<file path="config.mk">
export PLATFORM = ihp-sg13g2
export DESIGN_NAME = uart_tx_port_bridge_flat
export DESIGN_NICKNAME = d
export VERILOG_FILES = /design/src/rtl/uart_tx_port_bridge_if.sv /design/src/rtl/uart_tx_port_bridge.sv /design/src/flat_wrapper.sv
export SDC_FILE = /design/constraint.sdc
export NUM_CORES = 1
export LEC_CHECK = 0
export ABC_AREA = 1
export BUFFER_PORTS_ARGS = -buffer_cell sg13g2_buf_2
export CAP_MARGIN = 20
export CORE_ASPECT_RATIO = 0.6
export CORE_MARGIN = 22
export CORE_UTILIZATION = 25
export CTS_CLUSTER_DIAMETER = 80
export DETAILED_ROUTE_END_ITERATION = 8
export PLACE_DENSITY = 0.55
export SLEW_MARGIN = 20
export SYNTH_ARGS = -nofsm -noshare
export SYNTH_HDL_FRONTEND = slang
export SYNTH_SLANG_ARGS = --single-unit
</file>
<file path="constraint.sdc">
create_clock -name clock -period 2.7 [get_ports clock]
set_clock_uncertainty 0.15 [all_clocks]
set_input_delay 0.54 -clock clock [delete_from_list [all_inputs] [get_ports clock]]
set_output_delay 0.54 -clock clock [all_outputs]
set_load 0.01 [all_outputs]
</file>
<file path="src/rtl/uart_tx_port_bridge_if.sv">
// Port-level bundle between a core output/input register pair and the UART bridge.
// The master is the core side; the slave is the bridge.
interface uart_tx_port_bridge_if;
  logic [31:0] txCommand;
  logic [31:0] txStatus;
  logic        txSerial;

  modport master (output txCommand, input txStatus, input txSerial);
  modport slave  (input txCommand, output txStatus, output txSerial);
endinterface

</file>
<file path="src/rtl/uart_tx_port_bridge.sv">
// 8N1 UART transmitter driven by a toggle handshake over plain level ports.
// A request is pending whenever the command toggle differs from the ack toggle.
module uart_tx_port_bridge #(
  parameter int CLKS_PER_BIT = 434
) (
  input  logic                  clock,
  input  logic                  reset,
  uart_tx_port_bridge_if.slave  bus
);

  generate
    if (CLKS_PER_BIT < 2 || CLKS_PER_BIT > 65535) begin : gBadClksPerBit
      $error("uart_tx_port_bridge: CLKS_PER_BIT must be within 2..65535");
    end
  endgenerate

  localparam int              BAUD_W    = $clog2(CLKS_PER_BIT);
  localparam logic [BAUD_W-1:0] BAUD_LAST = BAUD_W'(CLKS_PER_BIT - 1);

  typedef enum logic [1:0] {
    IDLE  = 2'd0,
    START = 2'd1,
    DATA  = 2'd2,
    STOP  = 2'd3
  } txState_e;

  txState_e          stateReg,    stateNext;
  logic [BAUD_W-1:0] baudReg,     baudNext;
  logic [2:0]        bitIndexReg, bitIndexNext;
  logic [7:0]        shiftReg,    shiftNext;
  logic [7:0]        lastByteReg, lastByteNext;
  logic [7:0]        countReg,    countNext;
  logic              ackReg,      ackNext;
  logic              busyReg,     busyNext;
  logic              serialReg,   serialNext;

  logic       requestPending;
  logic       baudDone;
  logic [2:0] bitIndexInc;
  logic       unusedCmdBits;

  assign requestPending = (bus.txCommand[31] != ackReg);
  assign baudDone       = (baudReg == BAUD_LAST);
  assign bitIndexInc    = bitIndexReg + 3'd1;
  // Command bits 30:8 are reserved on the core port and deliberately ignored.
  assign unusedCmdBits  = ^bus.txCommand[30:8];

  always_ff @(posedge clock or posedge reset) begin
    if (reset) begin
      stateReg    <= IDLE;
      baudReg     <= '0;
      bitIndexReg <= 3'd0;
      shiftReg    <= 8'd0;
      lastByteReg <= 8'd0;
      countReg    <= 8'd0;
      ackReg      <= 1'b0;
      busyReg     <= 1'b0;
      serialReg   <= 1'b1;
    end else begin
      stateReg    <= stateNext;
      baudReg     <= baudNext;
      bitIndexReg <= bitIndexNext;
      shiftReg    <= shiftNext;
      lastByteReg <= lastByteNext;
      countReg    <= countNext;
      ackReg      <= ackNext;
      busyReg     <= busyNext;
      serialReg   <= serialNext;
    end
  end

  // Line level is registered alongside the state so every bit, including the
  // start bit, lasts exactly CLKS_PER_BIT cycles from the edge that enters it.
  always_comb begin
    stateNext    = stateReg;
    baudNext     = baudReg;
    bitIndexNext = bitIndexReg;
    shiftNext    = shiftReg;
    lastByteNext = lastByteReg;
    countNext    = countReg;
    ackNext      = ackReg;
    busyNext     = busyReg;
    serialNext   = serialReg;

    unique case (stateReg)
      IDLE: begin
        serialNext = 1'b1;
        busyNext   = 1'b0;
        if (requestPending) begin
          stateNext    = START;
          ackNext      = ~ackReg;
          shiftNext    = bus.txCommand[7:0];
          lastByteNext = bus.txCommand[7:0];
          serialNext   = 1'b0;
          baudNext     = '0;
          busyNext     = 1'b1;
        end
      end

      START: begin
        if (baudDone) begin
          stateNext    = DATA;
          baudNext     = '0;
          bitIndexNext = 3'd0;
          serialNext   = shiftReg[0];
        end else begin
          baudNext = baudReg + BAUD_W'(1);
        end
      end

      DATA: begin
        if (baudDone) begin
          baudNext = '0;
          if (bitIndexReg == 3'd7) begin
            stateNext  = STOP;
            serialNext = 1'b1;
          end else begin
            bitIndexNext = bitIndexInc;
            serialNext   = shiftReg[bitIndexInc];
          end
        end else begin
          baudNext = baudReg + BAUD_W'(1);
        end
      end

      STOP: begin
        if (baudDone) begin
          stateNext  = IDLE;
          baudNext   = '0;
          countNext  = countReg + 8'd1;
          busyNext   = 1'b0;
          serialNext = 1'b1;
        end else begin
          baudNext = baudReg + BAUD_W'(1);
        end
      end

      default: begin
        stateNext  = IDLE;
        busyNext   = 1'b0;
        serialNext = 1'b1;
      end
    endcase
  end

  assign bus.txSerial = serialReg;
  assign bus.txStatus = {ackReg, busyReg, 6'd0, countReg, 8'd0, lastByteReg};

endmodule

</file>
<file path="src/flat_wrapper.sv">
// flat-port wrapper written by rule: the top's interface ports become plain ports
module uart_tx_port_bridge_flat 
#(
  parameter int CLKS_PER_BIT = 434
)
  (clock, reset, bus_txCommand, bus_txStatus, bus_txSerial);
  uart_tx_port_bridge_if bus_i ();
  input  logic clock;
  input  logic reset;
  input wire logic [$bits(bus_i.txCommand)-1:0] bus_txCommand;
  output wire logic [$bits(bus_i.txStatus)-1:0] bus_txStatus;
  output wire logic [$bits(bus_i.txSerial)-1:0] bus_txSerial;
  assign bus_i.txCommand = bus_txCommand;
  assign bus_txStatus = bus_i.txStatus;
  assign bus_txSerial = bus_i.txSerial;
  uart_tx_port_bridge #(.CLKS_PER_BIT(CLKS_PER_BIT)) u_core (.clock(clock), .reset(reset), .bus(bus_i));
endmodule
</file>
==> results of run 1 <==
==> cell usage after synthesis <==
cell,count
o21ai_1,11
buf_2,1
nor3_1,7
nand2_1,32
buf_1,17
nand2b_2,1
inv_4,2
xor2_1,2
nor2_2,5
and2_1,1
nand3b_1,2
xnor2_1,7
mux2_1,5
inv_1,21
dfrbpq_1,33
tielo,1
nor2_1,17
a21oi_1,14
nor3_2,1
nand2_2,3
nand2b_1,3
nand3_1,12
nor2b_1,6
==> layer usage <==
| metal | up-vias | track usage |
|---|---|---|
| Metal5 | - | 0 |
| Metal1 | 730 | - |
| Metal4 | 0 | 0 |
| Metal3 | 9 | 0.06418 |
| Metal2 | 568 | 0.07196 |
==> per-stage QoR <==
stage / hold WS (ps) / total power [µW] / setup WS (ps) / cells / utilization
6_report: 137.6 / 1534 / 1198 / 250 / 0.3034
5_1_grt: 160.0 / 1620 / 1144 / 250 / 0.3034
4_1_cts: 141.4 / 1552 / 1213 / 250 / 0.3034
3_5_place_dp: 133.4 / 1147 / 1024 / 234 / 0.2825
3_3_place_gp: 135.9 / 1144 / 1015 / 234 / 0.2825
2_1_floorplan: 120.5 / 1044 / 1230 / 217 / -
==> worst paths after layout <==
| kind | start | slack, ps | endpoint |
|---|---|---|---|
| worst max-delay path | bus_txCommand[31] | 1200 | u_core.shiftReg[3] |
| worst min-delay path | u_core.countReg[2] | 140 | u_core.countReg[2] |
| worst max register to register | u_core.baudReg[1] | 1350 | u_core.countReg[4] |
| worst min register to register | u_core.countReg[2] | 140 | u_core.countReg[2] |
| max in group asynchronous | reset | 1280 | u_core.shiftReg[0] |
| min in group asynchronous | reset | 570 | u_core.baudReg[0] |
==> worst max-delay path: stages <==
cell	delay [ps]
buf_2	60
xnor2_1	90
nand2b_1	140
buf_1	160
buf_1	220
mux2_1	200
==> final cells by class <==
class                   count  area [µm²]  share of cell area
clock inverters             7       38.10             0.01052
tie cells                  14       101.6             0.02806
inverters                  23       136.1             0.03758
repair buffers             35       306.6             0.08467
clock buffers               9       212.3             0.05862
flip-flops and latches     33        1617              0.4464
multi-input cells         129        1210              0.3342
==> report_power, final <==
part | switching [µW] | internal, µW
clock | 144 | 252
combinational | 171 | 125
sequential | 48.3 | 793
==> state kept, by name, indices dropped and copies added (netlist names) <==
signal,flops
u_core.stateReg,2
u_core.bitIndexReg,3
u_core.ackReg,1
u_core.busyReg,1
u_core.baudReg,9
u_core.shiftReg,8
u_core.countReg,8
u_core.bus.txSerial,1
==> logic make-up after synthesis <==
group                     after synthesis  share of synthesized area
AOI/OAI and AO/OA                      25                    0.07310
DFF                                    33                     0.5211
muxes                                   5                    0.02924
buffers and inverters                  41                    0.08655
and+or+nand+nor                        90                     0.2456
xor gates and xnor gates                9                    0.04211
other                                   1                   0.002339
==> run metrics, run 1 <==
Seq/Total Area, Yosys=0.5211; Tcrit/Tclk final=0.5562; placed inst area=3371 µm²; RSZ-0062 raised after global routing=no; status=finished, final reports clean; worst skew pair latency=170 ps; vias in the first global route=1429; Final Hold Fails=0; layout net count=279; clock sinks=33; Tap Cells=0; Max VDD drop=3.885 mV; Yosys reg bits=33; max-fanout violation count=0; # rows=22; Yosys top cell by area=dfrbpq_1; DRC viols=0; quantity of I/O buffers inserted on ports=29; critical path launch point type=primary input; Starting DRT DRC Count=33; hold_buf cts=0; Reg2Reg Depth=8; DR vias/cell=5.228; CTS tree=done; Mapped Cells=204; most frequent cells in the layout=dfrbpq_1 (33), nand2_1 (32), buf_2 (29); I/O pin count=67; first-pass GRT wire length=9244 µm; postcts setup bufs=0; starting density of the core=0.2600; global route overflow=0; Tightest Pin Transition=228.3 ps; DR WL Metal3=2955 µm; Routed Metal2 length=2626 µm; final count of pins violating max slew=0; DR top layer=Metal4; yosys warns=1; area grow syn2layout=16.73%; largest net degree at the start of global routing=9; H-tree levels=3; Power Density=423.5 nW/µm²; required time worst endpoint=2600 ps; min Tclk post-route=1502 ps; WL Metal4=55 µm; final setup fails=0; HP Class=reg2reg; post-cts sizing count=0; root buffer selected by CTS=buf_8; WL final=5636 µm; Setup CP Type=in2reg; Worst-path clk slew=30 ps; via count=1307; Hold Path Depth=1; initial antenna violation count=0; die footprint=24470 µm²; slew margin rel.=0.9089; Yosys top cell area share=0.5211; Leakage=0.5337 µW; core area=11940 µm²; DIE WIDTH=187.8 µm; GP Congestion=0.5022; max-capacitance violation count=0; Ant. Diodes=0; element type at the critical path end=flip-flop; post-route design area=3622 µm²; commonest non-fill, non-tap cell in the layout=dfrbpq_1; Synth cell types=23; CTS buffer count=9; Die H=130.3 µm; Pre-antenna DRT Iters=3; Fmax=665.9 MHz; WL per Instance=22.54 µm; Post-DP HPWL=4639 µm; TNS Setup=0 ps; worst-case clock buffer depth=2; total track usage=0.03391; fraction of layout cells with a size suffix above 1=0.2000; Fillers=810; crit-path max FO=8; Mapped Area=3103 µm²; Synth area leaders=dfrbpq_1 (52%), nand2_1 (7.5%), a21oi_1 (4.1%), buf_1 (4.0%), nor2_1 (4.0%); Worst Path Arrival=1400 ps; Post-Syn Area per Cell=15.21 µm²; post-route antenna net violation count=0
Note: power is estimated with default switching activity, not from simulation.
==> run 2, diff against run 1 <==
Settings changed: ABC_AREA 1 to 0.
Clock period 2.7 ns to 1.5 ns, I/O delays scaled along.
==> run metrics, run 2 <==
Post-synth top cells=dfrbpq_1 (33), buf_1 (19), o21ai_1 (13), mux2_1 (12) (was dfrbpq_1 (33), nand2_1 (32), inv_1 (21), buf_1 (17), nor2_1 (17)); vias in the first global route=1430 (was 1429); fraction of layout cells with a size suffix above 1=0.2146 (was 0.2000); element type at the critical path end=flip-flop (unchanged); WL Metal4=29 µm (was 55 µm); max-capacitance violation count=0 (unchanged); WL per Instance=26.94 µm (was 22.54 µm); layout net count=248 (was 279); via count=1255 (was 1307); postcts setup bufs=0 (unchanged); Seq/Total Area, Yosys=0.5254 (was 0.5211); Comb power frac=0.201 (was 0.193); Ant. Diodes=0 (unchanged); GP Congestion=0.5189 (was 0.5022); most frequent cells in the layout=dfrbpq_1 (33), buf_2 (30), tielo (14) (was dfrbpq_1 (33), nand2_1 (32), buf_2 (29)); register share of total power=0.554 (was 0.549); r2r setup slk=100 ps (was 1350 ps); yosys warns=1 (unchanged); Setup CP Type=reg2reg (was in2reg); hold_buf cts=0 (unchanged); DR vias/cell=5.731 (was 5.228); worst-case clock buffer depth=2 (unchanged); starting density of the core=0.2587 (was 0.2600); worst skew pair latency=170 ps (about the same); clock sinks=33 (unchanged); Tcrit/Tclk final=0.9301; DIE WIDTH=187.2 µm (was 187.8 µm); post-cts sizing count=0 (unchanged); Leakage=0.5335 µW (was 0.5337 µW); status=finished, final reports clean (unchanged); post-route insts no fill=219 (was 250); total track usage=0.03483 (was 0.03391); slew margin rel.=0.8909 (was 0.9089); DR top layer=Metal4 (unchanged); core area=11900 µm² (was 11940 µm²); die footprint=24330 µm² (was 24470 µm²); root buffer selected by CTS=buf_8 (unchanged); Fillers=786 (was 810); Yosys top cell area share=0.5254 (was 0.5211); internal power=2251 µW (was 1170 µW); Pre-antenna DRT Iters=4 (was 3); Hold WS=130.6 ps (was 137.6 ps); clock share of power=0.246 (was 0.258); Worst-path clk slew=30 ps (about the same); DRC viols=0 (unchanged); RSZ-0062 raised after global routing=no (unchanged); NetSw=656.8 µW (was 363.0 µW); CTS buffer count=9 (unchanged); Routed Metal2 length=2668 µm (was 2626 µm); largest net degree at the start of global routing=9 (unchanged); final core occ=0.3075 (was 0.3034); Fmax=716.8 MHz; Synth Flop Type=dfrbpq_1 (unchanged); commonest non-fill, non-tap cell in the layout=dfrbpq_1 (unchanged); first-pass GRT wire length=9338 µm (was 9244 µm); final setup fails=0 (unchanged); Die H=129.9 µm (was 130.3 µm); Largest register FFs=9 (unchanged); quantity of I/O buffers inserted on ports=29 (unchanged); Post-Syn Area per Cell=18.43 µm² (was 15.21 µm²); required time worst endpoint=1380 ps (was 2600 ps); Synth cell types=32 (was 23); Largest regs=u_core.baudReg (9), u_core.countReg (8), u_core.shiftReg (8) (unchanged); Worst Path Arrival=1270 ps (was 1400 ps); Mapped Area=3077 µm² (was 3103 µm²); Final Hold Fails=0 (unchanged); initial antenna violation count=0 (unchanged); switching part of the total=0.2258 (was 0.2367); Synth area leaders=dfrbpq_1 (53%), mux2_1 (7.1%), xnor2_1 (4.7%), buf_1 (4.5%), o21ai_1 (3.8%) (was dfrbpq_1 (52%), nand2_1 (7.5%), a21oi_1 (4.1%), buf_1 (4.0%), nor2_1 (4.0%)); # rows=22 (unchanged); CTS tree=done (unchanged); H-tree levels=3 (unchanged); DR WL Metal3=3201 µm (was 2955 µm); leading cell type by number of instances after synthesis=dfrbpq_1 (unchanged); DP Cell Count=203 (was 234); critical path launch point type=flip-flop (was primary input); min Tclk post-route=1395 ps; WL final=5899 µm (was 5636 µm); Mapped Cells=167 (was 204); Max VDD drop=7.981 mV (was 3.885 mV); Tightest Pin Transition=273.6 ps (was 228.3 ps); Yosys reg bits=33 (unchanged); HP Class=reg2reg (unchanged); Yosys top cell by area=dfrbpq_1 (unchanged); area grow syn2layout=18.87% (was 16.73%); crit-path max FO=8 (unchanged); final count of pins violating max slew=0 (unchanged); global route overflow=0 (unchanged); Power Density=795.2 nW/µm² (was 423.5 nW/µm²); max-fanout violation count=0 (unchanged); most flop-heavy register=u_core.baudReg (unchanged); Post-DP HPWL=4702 µm (was 4639 µm); Starting DRT DRC Count=99 (was 33); post-route antenna net violation count=0 (unchanged); I/O pin count=67 (unchanged); Tap Cells=0 (unchanged); TNS Setup=0 ps (unchanged)
==> run 2: worst max-delay path: stages, from the launching register on <==
cell      delay, ps
dfrbpq_1        210
nand2b_2        160
nor4_2          280
buf_8           160
buf_1            90
nand2_1          60
a221oi_1        150
==> run 2: power by group through the flow <==
stage	Clock, µW	Sequential [µW]	Combinational [µW]
2_1_floorplan	0	1620	361
3_3_place_gp	0	1620	584
3_5_place_dp	0	1630	589
4_1_cts	727	1620	592
5_1_grt	771	1640	649
6_report	715	1610	583
==> run 2: kinds of logic (layout without fill, tap and decap cells) <==
logic type,after synthesis,in the layout,share of synthesized area
DFF,33,33,0.5254
and+or+nand+nor,51,51,0.1675
AOI/OAI and AO/OA,28,28,0.09021
xor gates and xnor gates,12,12,0.05660
buffers and inverters,28,67,0.06840
other,1,14,0.002358
muxes,14,14,0.08962
==> run 2: area by class of cell <==
cell class                      instances  area [µm²]  area share
Tie cell                               14       101.6     0.02778
Inverter                                7       39.92     0.01091
Clock inverter                          7       38.10     0.01042
Sequential cell                        33        1617      0.4420
Clock buffer                            9       212.3     0.05804
Timing Repair Buffer                   44       406.4      0.1111
Multi-Input combinational cell        105        1243      0.3398
==> run 2: per-layer routing <==
metal / up-vias / GRT usage
Metal5: - / 0
Metal4: 0 / 0
Metal3: 5 / 0.06919
Metal2: 570 / 0.06967
Metal1: 680 / -
==> run 2: through the flow <==
step	setup WS, ps	instance area (µm²)	total power, µW
after floorplan	269.4	3172	1980
after CTS	108.2	3658	2935
after global placement	124.5	3407	2206
after detailed placement	117.3	3407	2215
final	104.9	3658	2909
after global routing	42.08	3658	3063
==> run 2: path summary, 6_finish.rpt <==
| path | from | end | cells after the start |
|---|---|---|---|
| min reg2reg | u_core.countReg[7] | u_core.countReg[7] | 1 |
| max reg2reg | u_core.baudReg[1] | u_core.bitIndexReg[1] | 6 |
| min | u_core.countReg[7] | u_core.countReg[7] | 1 |
| max | u_core.baudReg[1] | u_core.bitIndexReg[1] | 6 |
| max in group asynchronous | reset | u_core.countReg[5] | 3 |
| min in group asynchronous | reset | u_core.baudReg[2] | 2 |
